### config.mk
export PLATFORM = asap7
export DESIGN_NAME = leaf_credit_sender
export DESIGN_NICKNAME = d
export VERILOG_FILES = /design/src/rtl/leaf_credit_sender.sv
export SDC_FILE = /design/constraint.sdc
export NUM_CORES = 1
export LEC_CHECK = 0
export BUFFER_PORTS_ARGS = -buffer_cell BUFx2_ASAP7_75t_R
export CAP_MARGIN = 0
export CORE_MARGIN = 1.2
export CORE_UTILIZATION = 60
export CORNER = BC
export CTS_CLUSTER_SIZE = 12
export DETAILED_ROUTE_END_ITERATION = 10
export GPL_ROUTABILITY_DRIVEN = 0
export HOLD_SLACK_MARGIN = 3.0
export PLACE_DENSITY = 0.82
export SLEW_MARGIN = 25
export SYNTH_ARGS = -nofsm -noshare
export SYNTH_HDL_FRONTEND = slang
export SYNTH_SLANG_ARGS = --single-unit
### constraint.sdc
# times in ps, capacitances in fF
create_clock -name clk -period 310 [get_ports clk]
set_clock_uncertainty 5 [all_clocks]
set_input_delay 77.5 -clock clk [delete_from_list [all_inputs] [get_ports clk]]
set_output_delay 77.5 -clock clk [all_outputs]
set_load 2 [all_outputs]
### src/rtl/leaf_credit_sender.sv
// ---------------------------------------------------------------------------
// leaf_credit_sender
//
// Credit-based injection port in front of the internal broadcasting node.
// Flits from a local source are buffered in a small FIFO and launched toward
// the node only while a downstream credit is held, so the node's input buffer
// can never overflow. Credits are returned by one-cycle pulses from the node.
//
// Handshake (local side): a flit is transferred on a rising clk edge where
// src_valid && src_ready are both high. src_ready depends only on registered
// state (FIFO not full); src_valid may depend on src_ready. A pop on the same
// edge never makes room for a push on that edge.
//
// Ports:
//   clk               system clock, rising edge
//   rst               asynchronous, active-low reset
//   src_valid         local flit valid
//   src_data          local flit
//   src_ready         FIFO can accept a flit this cycle
//   out_data_valid    registered one-cycle pulse per launched flit
//   out_data          registered flit toward the internal node
//   downstream_credit one credit returned per single-cycle pulse
//   credit_count      credits currently held
//   fifo_count        current FIFO occupancy
//   credit_err        sticky; a credit return arrived while already at maximum
// ---------------------------------------------------------------------------
module leaf_credit_sender #(
    parameter int ROUTER_WIDTH = 32,
    parameter int CREDIT_DEPTH = 4,
    parameter int FIFO_DEPTH   = 4,
    parameter int CNT_W        = 3
) (
    input  logic                    clk,
    input  logic                    rst,
    input  logic                    src_valid,
    input  logic [ROUTER_WIDTH-1:0] src_data,
    output logic                    src_ready,
    output logic                    out_data_valid,
    output logic [ROUTER_WIDTH-1:0] out_data,
    input  logic                    downstream_credit,
    output logic [CNT_W-1:0]        credit_count,
    output logic [CNT_W-1:0]        fifo_count,
    output logic                    credit_err
);

    localparam int PTR_W = (FIFO_DEPTH > 1) ? $clog2(FIFO_DEPTH) : 1;
    localparam logic [CNT_W-1:0] FIFO_FULL  = CNT_W'(FIFO_DEPTH);
    localparam logic [CNT_W-1:0] CREDIT_MAX = CNT_W'(CREDIT_DEPTH);
    localparam logic [CNT_W-1:0] CNT_ONE    = CNT_W'(1);
    localparam logic [PTR_W-1:0] PTR_ONE    = PTR_W'(1);

    logic [ROUTER_WIDTH-1:0] mem [FIFO_DEPTH];
    logic [PTR_W-1:0]        wr_ptr;
    logic [PTR_W-1:0]        rd_ptr;
    logic [CNT_W-1:0]        fifo_cnt_q;
    logic [CNT_W-1:0]        credit_q;
    logic [CNT_W-1:0]        fifo_cnt_d;
    logic [CNT_W-1:0]        credit_d;
    logic                    err_set;
    logic                    push;
    logic                    send;

    // Both decisions use registered state only, so a credit returned on an
    // edge can be spent no earlier than the following edge.
    assign src_ready = (fifo_cnt_q != FIFO_FULL);
    assign push      = src_valid && src_ready;
    assign send      = (fifo_cnt_q != '0) && (credit_q != '0);

    assign credit_count = credit_q;
    assign fifo_count   = fifo_cnt_q;

    always_comb begin
        credit_d = credit_q;
        err_set  = 1'b0;
        case ({send, downstream_credit})
            2'b10: credit_d = credit_q - CNT_ONE;
            2'b01: begin
                // A return at full credit means the node returned more than
                // it was given; clamp and flag it.
                if (credit_q == CREDIT_MAX) begin
                    err_set = 1'b1;
                end else begin
                    credit_d = credit_q + CNT_ONE;
                end
            end
            default: credit_d = credit_q;
        endcase
    end

    always_comb begin
        fifo_cnt_d = fifo_cnt_q;
        case ({push, send})
            2'b10:   fifo_cnt_d = fifo_cnt_q + CNT_ONE;
            2'b01:   fifo_cnt_d = fifo_cnt_q - CNT_ONE;
            default: fifo_cnt_d = fifo_cnt_q;
        endcase
    end

    // Storage is not reset: an entry is only read after it has been written,
    // and the pointers/count are cleared by reset.
    always_ff @(posedge clk) begin
        if (push) begin
            mem[wr_ptr] <= src_data;
        end
    end

    always_ff @(posedge clk or negedge rst) begin
        if (!rst) begin
            wr_ptr         <= '0;
            rd_ptr         <= '0;
            fifo_cnt_q     <= '0;
            credit_q       <= CREDIT_MAX;
            credit_err     <= 1'b0;
            out_data_valid <= 1'b0;
            out_data       <= '0;
        end else begin
            fifo_cnt_q     <= fifo_cnt_d;
            credit_q       <= credit_d;
            out_data_valid <= send;
            if (err_set) begin
                credit_err <= 1'b1;
            end
            if (push) begin
                wr_ptr <= wr_ptr + PTR_ONE;
            end
            // Head is read from the pre-edge contents, so a simultaneous
            // push into the tail cannot disturb it.
            if (send) begin
                out_data <= mem[rd_ptr];
                rd_ptr   <= rd_ptr + PTR_ONE;
            end
        end
    end

endmodule
==> impl_metrics.env, run 1 <==
export IMPL_synth_flop_cell="DFFHQNx1"
export IMPL_slowest_delay_ps=59
export IMPL_synth_seq_area_share=0.477
export IMPL_r2r_setup_slack_ps=86
export IMPL_synth_xor_area_share=0.0131
export IMPL_drt_vias_per_instance=7.15
export IMPL_place_port_buffers=76
export IMPL_finalCriticalPeriod_ps=254
export IMPL_reg2reg_to="fifo_count[1]"
export IMPL_path_cells="AND2x2, NAND2x1, BUFx2"
export IMPL_yosys_area_top_type_share=0.330
export IMPL_nFillCells=963
export IMPL_vdd_ir_drop_max_mv=9.70
export IMPL_cts_buffers=17
export IMPL_synthAdderAreaFrac=0
export IMPL_crit_slowest_cell="DFFASRHQNx1"
export IMPL_drt_total_wl_um=2030
export IMPL_endpoint="src_ready"
export IMPL_hold_path_depth=2
export IMPL_drv_cap=0
export IMPL_h_tree_depth=4
export IMPL_reg2regPathDepth=5
export IMPL_p_leak_nw=68.4
export IMPL_postCtsSetupBuffers=0
export IMPL_rr_startpoint="fifo_count[1]"
export IMPL_async_flop_share=0.256
export IMPL_num_rows=50
export IMPL_worstMarginPinSlew_ps=155
export IMPL_ys_warn_count=1
export IMPL_die_h_um=16.1
export IMPL_yosysMostFrequentCell="DFFHQNx1"
export IMPL_synth_common_cells="DFFHQNx1, INVx1, AO21x1"
export IMPL_hold_class="in -> reg"
export IMPL_power_mw=5.09
export IMPL_cts_tree="built"
export IMPL_worstPathMaxFanout=6
export IMPL_hp_start="src_data[8]"
export IMPL_cts_buffer_depth=2
export IMPL_fin_crit_sh=0.819
export IMPL_dp_hpwl_um=1260
export IMPL_layout_drive_gt1_share=0.313
export IMPL_crit_start="fifo_count[1]"
export IMPL_cts_resized=0
export IMPL_start_util=0.614
export IMPL_grt_max_degree=75
export IMPL_drtPass1Iterations=4
export IMPL_clkSinkCount=172
export IMPL_yosysTopAreaCell="DFFHQNx1"
export IMPL_final_setup_tns_ps=0
export IMPL_cp_arrival_ps=171
export IMPL_outcome="finished clean"
export IMPL_worstSkewPairLatency_ps=63
export IMPL_worstSetupStartpointType="register"
export IMPL_cp_end_kind="primary output"
export IMPL_max_freq_mhz=3940
export IMPL_grt_pass1_vias=6740
export IMPL_finalHoldViolations=0
export IMPL_n_antenna_cell=0
export IMPL_final_max_slew_viol_count=0
export IMPL_synth_area_um2=113
export IMPL_yosysUniqueCellTypes=29
export IMPL_slew_headroom=0.516
export IMPL_worstSetupPathType="reg -> out"
export IMPL_synth_comb_area_leader="compound AO/OA/AOI/OAI gates"
export IMPL_clk_pin_slew_ps=15
export IMPL_ctsRootBufferMaster="BUFx4"
export IMPL_setup_viol=0
export IMPL_gr_usage_all_layers=0.0948
export IMPL_die_w_um=16.1
export IMPL_io_pins=77
export IMPL_power_density_nw_per_um2=41000
export IMPL_routedWlPerCell_um=1.95
export IMPL_yosys_register_bits=172
export IMPL_placeableCoreArea_um2=184
export IMPL_synthSimpleGateAreaFrac=0.162
export IMPL_synth_compound_area_frac=0.252
export IMPL_ant_nets=0
export IMPL_vias=7411
export IMPL_drt_iter0_drc=141
export IMPL_syn_inst=836
export IMPL_drt_drc_violations_left=0
export IMPL_grt_pass1_wl_um=3240
export IMPL_fin_nets=960
export IMPL_worstPathRequired_ps=228
export IMPL_rsz0062_at_grt="false"
export IMPL_syn_to_final_growth_pct=9.71
export IMPL_grt_ovfl_total=0
export IMPL_synth_area_top_cells="DFFHQNx1, DFFASRHQNx1, OA211x2"
export IMPL_die_area_um2=260
export IMPL_syn_area_per_cell_um2=0.135
export IMPL_place_area_um2=119
export IMPL_final_area_um2=124
export IMPL_ctsHoldBuffers=0
[registers in the layout, indices dropped and copies added, names as in the netlist]
signal / count
wr_ptr: 2
credit_err: 1
out_data_valid: 1
mem: 128
out_data: 32
rd_ptr: 2
fifo_count: 3
credit_count: 3
[worst min-delay path by stage]
stage,endpoint
global placement,mem[1][0]
finish,mem[0][8]
detailed placement,mem[1][0]
global route,mem[0][3]
CTS,mem[0][3]
floorplan,credit_count[2]
[per-layer routing]
layer  up-vias  GRT usage  routed length, µm
M4          76     0.0296                205
M3         413      0.191                990
M2        4025      0.216                764
M5           0     0.0266                 66
M6           0          0                  0
M7           -          0                  0
M1        2897          -                  -
[worst max-delay path, delay by kind of cell (launching register included)]
kind	cells	cell delay, ps
buffers and inverters	1	16
DFF	1	59
and+or+nand+nor	2	33
[kinds of logic (layout without fill, tap and decap cells)]
logic type,Yosys count,in the layout
XOR/XNOR,9,9
flip-flops,172,172
other,1,44
buffers and inverters,172,230
AND/OR/NAND/NOR,208,208
AO/OA/AOI/OAI,274,274
[metrics by stage]
stage          utilization  worst slack [ps]  hold WS, ps  cells
4_1_cts              0.673              55.2         25.1   1037
6_report             0.673              56.2         24.8   1037
3_3_place_gp         0.646              74.0         39.5   1005
5_1_grt              0.673              50.4         23.7   1037
3_5_place_dp         0.646              72.5         39.6   1005
2_1_floorplan            -               120         38.3    879
[final cells by class]
cell class,count,area (µm²),share of cell area
sequential,172,54.0,0.435
clock buffer,24,4.45,0.0358
tie,44,1.92,0.0155
clock inverter,8,0.671,0.00540
timing repair buffer,90,7.12,0.0573
inverter,108,4.74,0.0382
tap,100,2.92,0.0235
multi-input combinational,491,48.4,0.390
[cell usage in the layout (no fill, tap or decap), drive strengths merged]
cell type and instances:
AO21 132, DFFHQN 128, INV 116, BUF 114, OA211 69, NOR2 68
NAND2 67, DFFASRHQN 44, TIEHI 44, AND3 36, OA21 35, AOI21 33
OR3 32, XNOR2 7, AND2 3, XOR2 2, AOI211 2, AND4 2
AO33 1, OAI21 1, AO32 1
[power by group]
group	switching, mW	leakage [nW]	internal (mW)	total [mW]
registers	0.279	25.2	1.63	1.91
logic	1.16	38.6	1.29	2.45
clock network	0.322	4.63	0.407	0.729
Power figures use the tool's default switching activity.
==> run 2: changes to the inputs <==
- CORE_UTILIZATION: 60 -> 54
- PLACE_DENSITY: 0.82 -> 0.78
- clock period: 310 -> 230 ps (I/O delays scaled with it)
==> impl_metrics.env, run 2 (synthesis gave the netlist of run 1 again) <==
export IMPL_grt_pass1_wl_um=3350
export IMPL_final_common_cell="DFFHQNx1"
export IMPL_worstSetupPathType="reg -> out"
export IMPL_num_rows=53
export IMPL_io_pins=77
export IMPL_largest_register="mem"
export IMPL_fin_nets=981
export IMPL_clk_pin_slew_ps=15
export IMPL_start_util=0.549
export IMPL_syn_to_final_growth_pct=11.9
export IMPL_drv_cap=0
export IMPL_cts_buffers=17
export IMPL_final_util=0.614
export IMPL_die_area_um2=285
export IMPL_cp_arrival_ps=160
export IMPL_path_cells="AND2x2, NAND2x1, BUFx2"
export IMPL_ant_nets=0
export IMPL_max_freq_mhz=4500
export IMPL_place_area_um2=121
export IMPL_n_antenna_cell=0
export IMPL_place_port_buffers=76
export IMPL_layout_common_cells="DFFHQNx1, INVx1, BUFx2, AO21x1, OA211x2"
export IMPL_gr_usage_all_layers=0.0900
export IMPL_grt_max_degree=79
export IMPL_vias=7501
export IMPL_cp_end_kind="primary output"
export IMPL_setup_viol=0
export IMPL_worstSkewPairLatency_ps=63
export IMPL_vdd_ir_drop_max_mv=15.2
export IMPL_worstPathRequired_ps=168
export IMPL_routedWlPerCell_um=1.97
export IMPL_finalHoldViolations=0
export IMPL_grt_pass1_vias=6972
export IMPL_power_mw=6.94
export IMPL_h_tree_depth=4
export IMPL_crit_family="flip-flops"
export IMPL_cts_tree="built"
export IMPL_p_leak_nw=70.6
export IMPL_fin_crit_sh=0.966
export IMPL_cp_buffers_inverters=1
export IMPL_crit_slowest_cell="DFFASRHQNx1"
export IMPL_largest_reg_flops=128
export IMPL_drt_drc_violations_left=0
export IMPL_dp_slack_ps=22.1
export IMPL_layout_drive_gt1_share=0.328
export IMPL_worstPathMaxFanout=4
export IMPL_final_area_um2=127
export IMPL_power_density_nw_per_um2=54800
export IMPL_placeableCoreArea_um2=206
export IMPL_outcome="finished clean"
export IMPL_final_setup_tns_ps=0
export IMPL_rsz0062_at_grt="false"
export IMPL_grt_ovfl_total=0
export IMPL_drt_iter0_drc=105
export IMPL_dp_cells=1022
export IMPL_reg_largest_list="mem (128), out_data (32)"
export IMPL_final_max_slew_viol_count=0
export IMPL_drtPass1Iterations=4
export IMPL_holdWs_ps=4.66
export IMPL_hold_class="in -> reg"
export IMPL_ctsRootBufferMaster="BUFx4"
export IMPL_finalCriticalPeriod_ps=222
export IMPL_slew_headroom=0.692
export IMPL_drt_vias_per_instance=7.05
export IMPL_setup_slack_ps=7.80
export IMPL_cts_buffer_depth=2
export IMPL_drt_total_wl_um=2090
export IMPL_dp_hpwl_um=1380
export IMPL_worstMarginPinSlew_ps=98.6
export IMPL_die_w_um=16.9
export IMPL_worstSetupStartpointType="register"
export IMPL_die_h_um=16.9
export IMPL_clkSinkCount=172
export IMPL_finalNonFillerCells=1064
export IMPL_slowest_delay_ps=51
-- run 2: path summary, 6_finish.rpt --
kind | cells past startpoint | to | startpoint | slack, ps
hold / removal | 2 | mem[3][10] | src_data[10] | 5
hold reg to reg | 2 | mem[1][31] | mem[1][31] | 40
max in group asynchronous | 3 | out_data[17] | rst | 150
setup reg to reg | 5 | out_data[28] | fifo_count[1] | 23
setup / recovery | 3 | src_ready | fifo_count[0] | 8
min in group asynchronous | 2 | credit_count[1] | rst | 15
-- run 2: routing by layer --
| layer | routed length, µm | global-route usage |
|---|---|---|
| M7 | 0 | 0 |
| M6 | 0 | 0 |
| M5 | 68 | 0.0270 |
| M4 | 197 | 0.0261 |
| M3 | 1050 | 0.186 |
| M2 | 776 | 0.200 |
-- run 2: layout make-up --
type                       instances  area [µm²]
timing repair buffer             111        9.37
clock inverter                     8       0.671
sequential                       172        54.0
clock buffer                      24        4.49
tie                               44        1.92
multi-input combinational        491        48.4
fill                            1069        79.7
tap                              106        3.09
inverter                         108        4.74
-- run 2: worst register-to-register path: stages, from the launching register on --
cell and delay (ps):
DFFASRHQNx1 46, BUFx3 18, AO33x2 40, INVx2 29, BUFx6f 25, OA21x2 31
-- run 2: report_power, final --
| part | internal (mW) | switching, mW | total [mW] | leakage (nW) |
|---|---|---|---|---|
| logic | 1.80 | 1.59 | 3.39 | 40.7 |
| registers | 2.19 | 0.367 | 2.56 | 25.2 |
| clock network | 0.554 | 0.436 | 0.989 | 4.68 |
-- run 2: timing repair --
action | 4_1_cts | 5_1_grt
cloned | 0 | 0
endpoints found under the setup margin | 1 | 1
hold endpoints to repair | 2 | 7
gates resized for setup | 1 | 0
setup buffers | 2 | 1
hold buffers | 1 | 6
==> run 3: changes to the inputs <==
- SETUP_SLACK_MARGIN: unset -> 20.0
==> impl_metrics.env, run 3 (synthesis gave the netlist of run 1 again) <==
export IMPL_largest_register="mem"
export IMPL_final_max_slew_viol_count=0
export IMPL_r2r_setup_slack_ps=24
export IMPL_cts_buffer_depth=2
export IMPL_die_area_um2=285
export IMPL_layout_common_cells="DFFHQNx1, INVx1, BUFx2, AO21x1, OA211x2"
export IMPL_p_int_mw=4.58
export IMPL_rr_startpoint="credit_count[1]"
export IMPL_drt_drc_violations_left=0
export IMPL_hold_class="in -> reg"
export IMPL_setup_slack_ps=15.5
export IMPL_die_h_um=16.9
export IMPL_worstSetupPathType="reg -> out"
export IMPL_drtPass1Iterations=4
export IMPL_setup_viol=0
export IMPL_cp_end_kind="primary output"
export IMPL_slew_headroom=0.710
export IMPL_clkSinkCount=172
export IMPL_final_common_cell="DFFHQNx1"
export IMPL_fin_crit_sh=0.933
export IMPL_cts_buffers=17
export IMPL_grt_ovfl_total=0
export IMPL_drv_cap=0
export IMPL_worstPathRequired_ps=168
export IMPL_power_density_nw_per_um2=54900
export IMPL_vdd_ir_drop_max_mv=15.2
export IMPL_grt_pass1_vias=7019
export IMPL_max_freq_mhz=4660
export IMPL_largest_reg_flops=128
export IMPL_p_switching_mw=2.41
export IMPL_endpoint="fifo_count[0]"
export IMPL_ctsRootBufferMaster="BUFx4"
export IMPL_cp_arrival_ps=152
export IMPL_routedWlPerCell_um=1.96
export IMPL_power_mw=7.00
export IMPL_fin_nets=988
export IMPL_layout_drive_gt1_share=0.338
export IMPL_outcome="finished clean"
export IMPL_m4_length_um=200
export IMPL_syn_to_final_growth_pct=12.7
export IMPL_num_rows=53
export IMPL_combPwrFrac=0.494
export IMPL_start_util=0.549
export IMPL_p_leak_nw=71.4
export IMPL_dp_hpwl_um=1380
export IMPL_dp_slack_ps=22.1
export IMPL_reg2reg_to="out_data[28]"
export IMPL_dp_cells=1022
export IMPL_worstPathMaxFanout=5
export IMPL_reg2regPathDepth=5
export IMPL_drt_vias_per_instance=7.05
export IMPL_drt_iter0_drc=115
export IMPL_finalHoldViolations=0
export IMPL_switching_share=0.345
export IMPL_h_tree_depth=4
export IMPL_rsz0062_at_grt="true"
export IMPL_grt_max_degree=79
export IMPL_p_seq_frac=0.365
export IMPL_crit_slowest_cell="DFFASRHQNx1"
export IMPL_top_layer="M5"
export IMPL_crit_start="fifo_count[0]"
export IMPL_reg_largest_list="mem (128), out_data (32)"
export IMPL_grt_pass1_wl_um=3360
export IMPL_cts_tree="built"
export IMPL_wl_m2_um=771
export IMPL_finalCriticalPeriod_ps=214
export IMPL_holdWs_ps=4.57
export IMPL_gr_usage_all_layers=0.0904
export IMPL_slowest_delay_ps=43
export IMPL_place_port_buffers=76
export IMPL_ant_nets=0
export IMPL_placeableCoreArea_um2=206
export IMPL_io_pins=77
export IMPL_finalNonFillerCells=1071
export IMPL_drt_total_wl_um=2100
export IMPL_path_cells="BUFx3, INVx2, BUFx2"
export IMPL_n_antenna_cell=0
export IMPL_die_w_um=16.9
export IMPL_worstSkewPairLatency_ps=63
export IMPL_worstSetupStartpointType="register"
export IMPL_vias=7547
export IMPL_wl_m3_um=1060
export IMPL_worstMarginPinSlew_ps=92.9
export IMPL_final_setup_tns_ps=0
export IMPL_clockPowerShare=0.141
export IMPL_clk_pin_slew_ps=14
run 3: cell count changes in the layout (fill, tap and decap cells not counted), sizes merged:
| cell | delta |
|---|---|
| BUF | +7 |
run 3: what timing repair did:
item                                    CTS  global route
resized for setup                        11             4
hold buffers                              1             6
endpoints found under the hold margin     2             7
pin swaps                                 1             1
setup buffers                             8             2
endpoints found under the setup margin   17            17
run 3: final cells by class:
cell class                      instances  area, µm²
Clock buffer                           24       4.49
Clock inverter                          8      0.671
Fill cell                            1062       78.8
Inverter                              108       4.87
Multi-Input combinational cell        491       48.4
Sequential cell                       172       54.0
Tap cell                              106       3.09
Tie cell                               44       1.92
Timing Repair Buffer                  118       10.1
run 3: worst max-delay path: cells and delay by family (launching register included):
family | cells | cell delay (ps)
buffers and inverters | 3 | 46
flip-flops | 1 | 43
run 3: worst min path at each step:
stage | from | to | slack [ps] | depth (start not counted)
2_1_floorplan | rst | credit_count[2] | 27 | 0
3_3_place_gp | mem[1][0] | mem[1][0] | 39 | 2
3_5_place_dp | mem[1][31] | mem[1][31] | 40 | 2
4_1_cts | src_data[31] | mem[0][31] | 3 | 2
5_1_grt | src_data[4] | mem[0][4] | 3 | 2
6_report | src_data[10] | mem[3][10] | 5 | 2
run 3: layer usage:
metal  up-vias  GRT usage
M2        4127      0.201
M4          73     0.0261
M5           0     0.0263
M7           -          0
M1        2951          -
M6           0          0
M3         396      0.188
run 3: power by group through the flow:
stage / Sequential, mW / Clock [mW] / Combinational, mW
floorplan: 2.57 / 0 / 3.00
global placement: 2.60 / 0 / 3.33
detailed placement: 2.60 / 0 / 3.36
CTS: 2.56 / 0.994 / 3.44
global route: 2.58 / 1.03 / 3.62
finish: 2.55 / 0.989 / 3.45
run 3: stage by stage:
stage	cell area [µm²]	utilization
2_1_floorplan	115	-
4_1_cts	127	0.615
5_1_grt	128	0.618
6_report	128	0.618
3_5_place_dp	121	0.585
3_3_place_gp	121	0.585
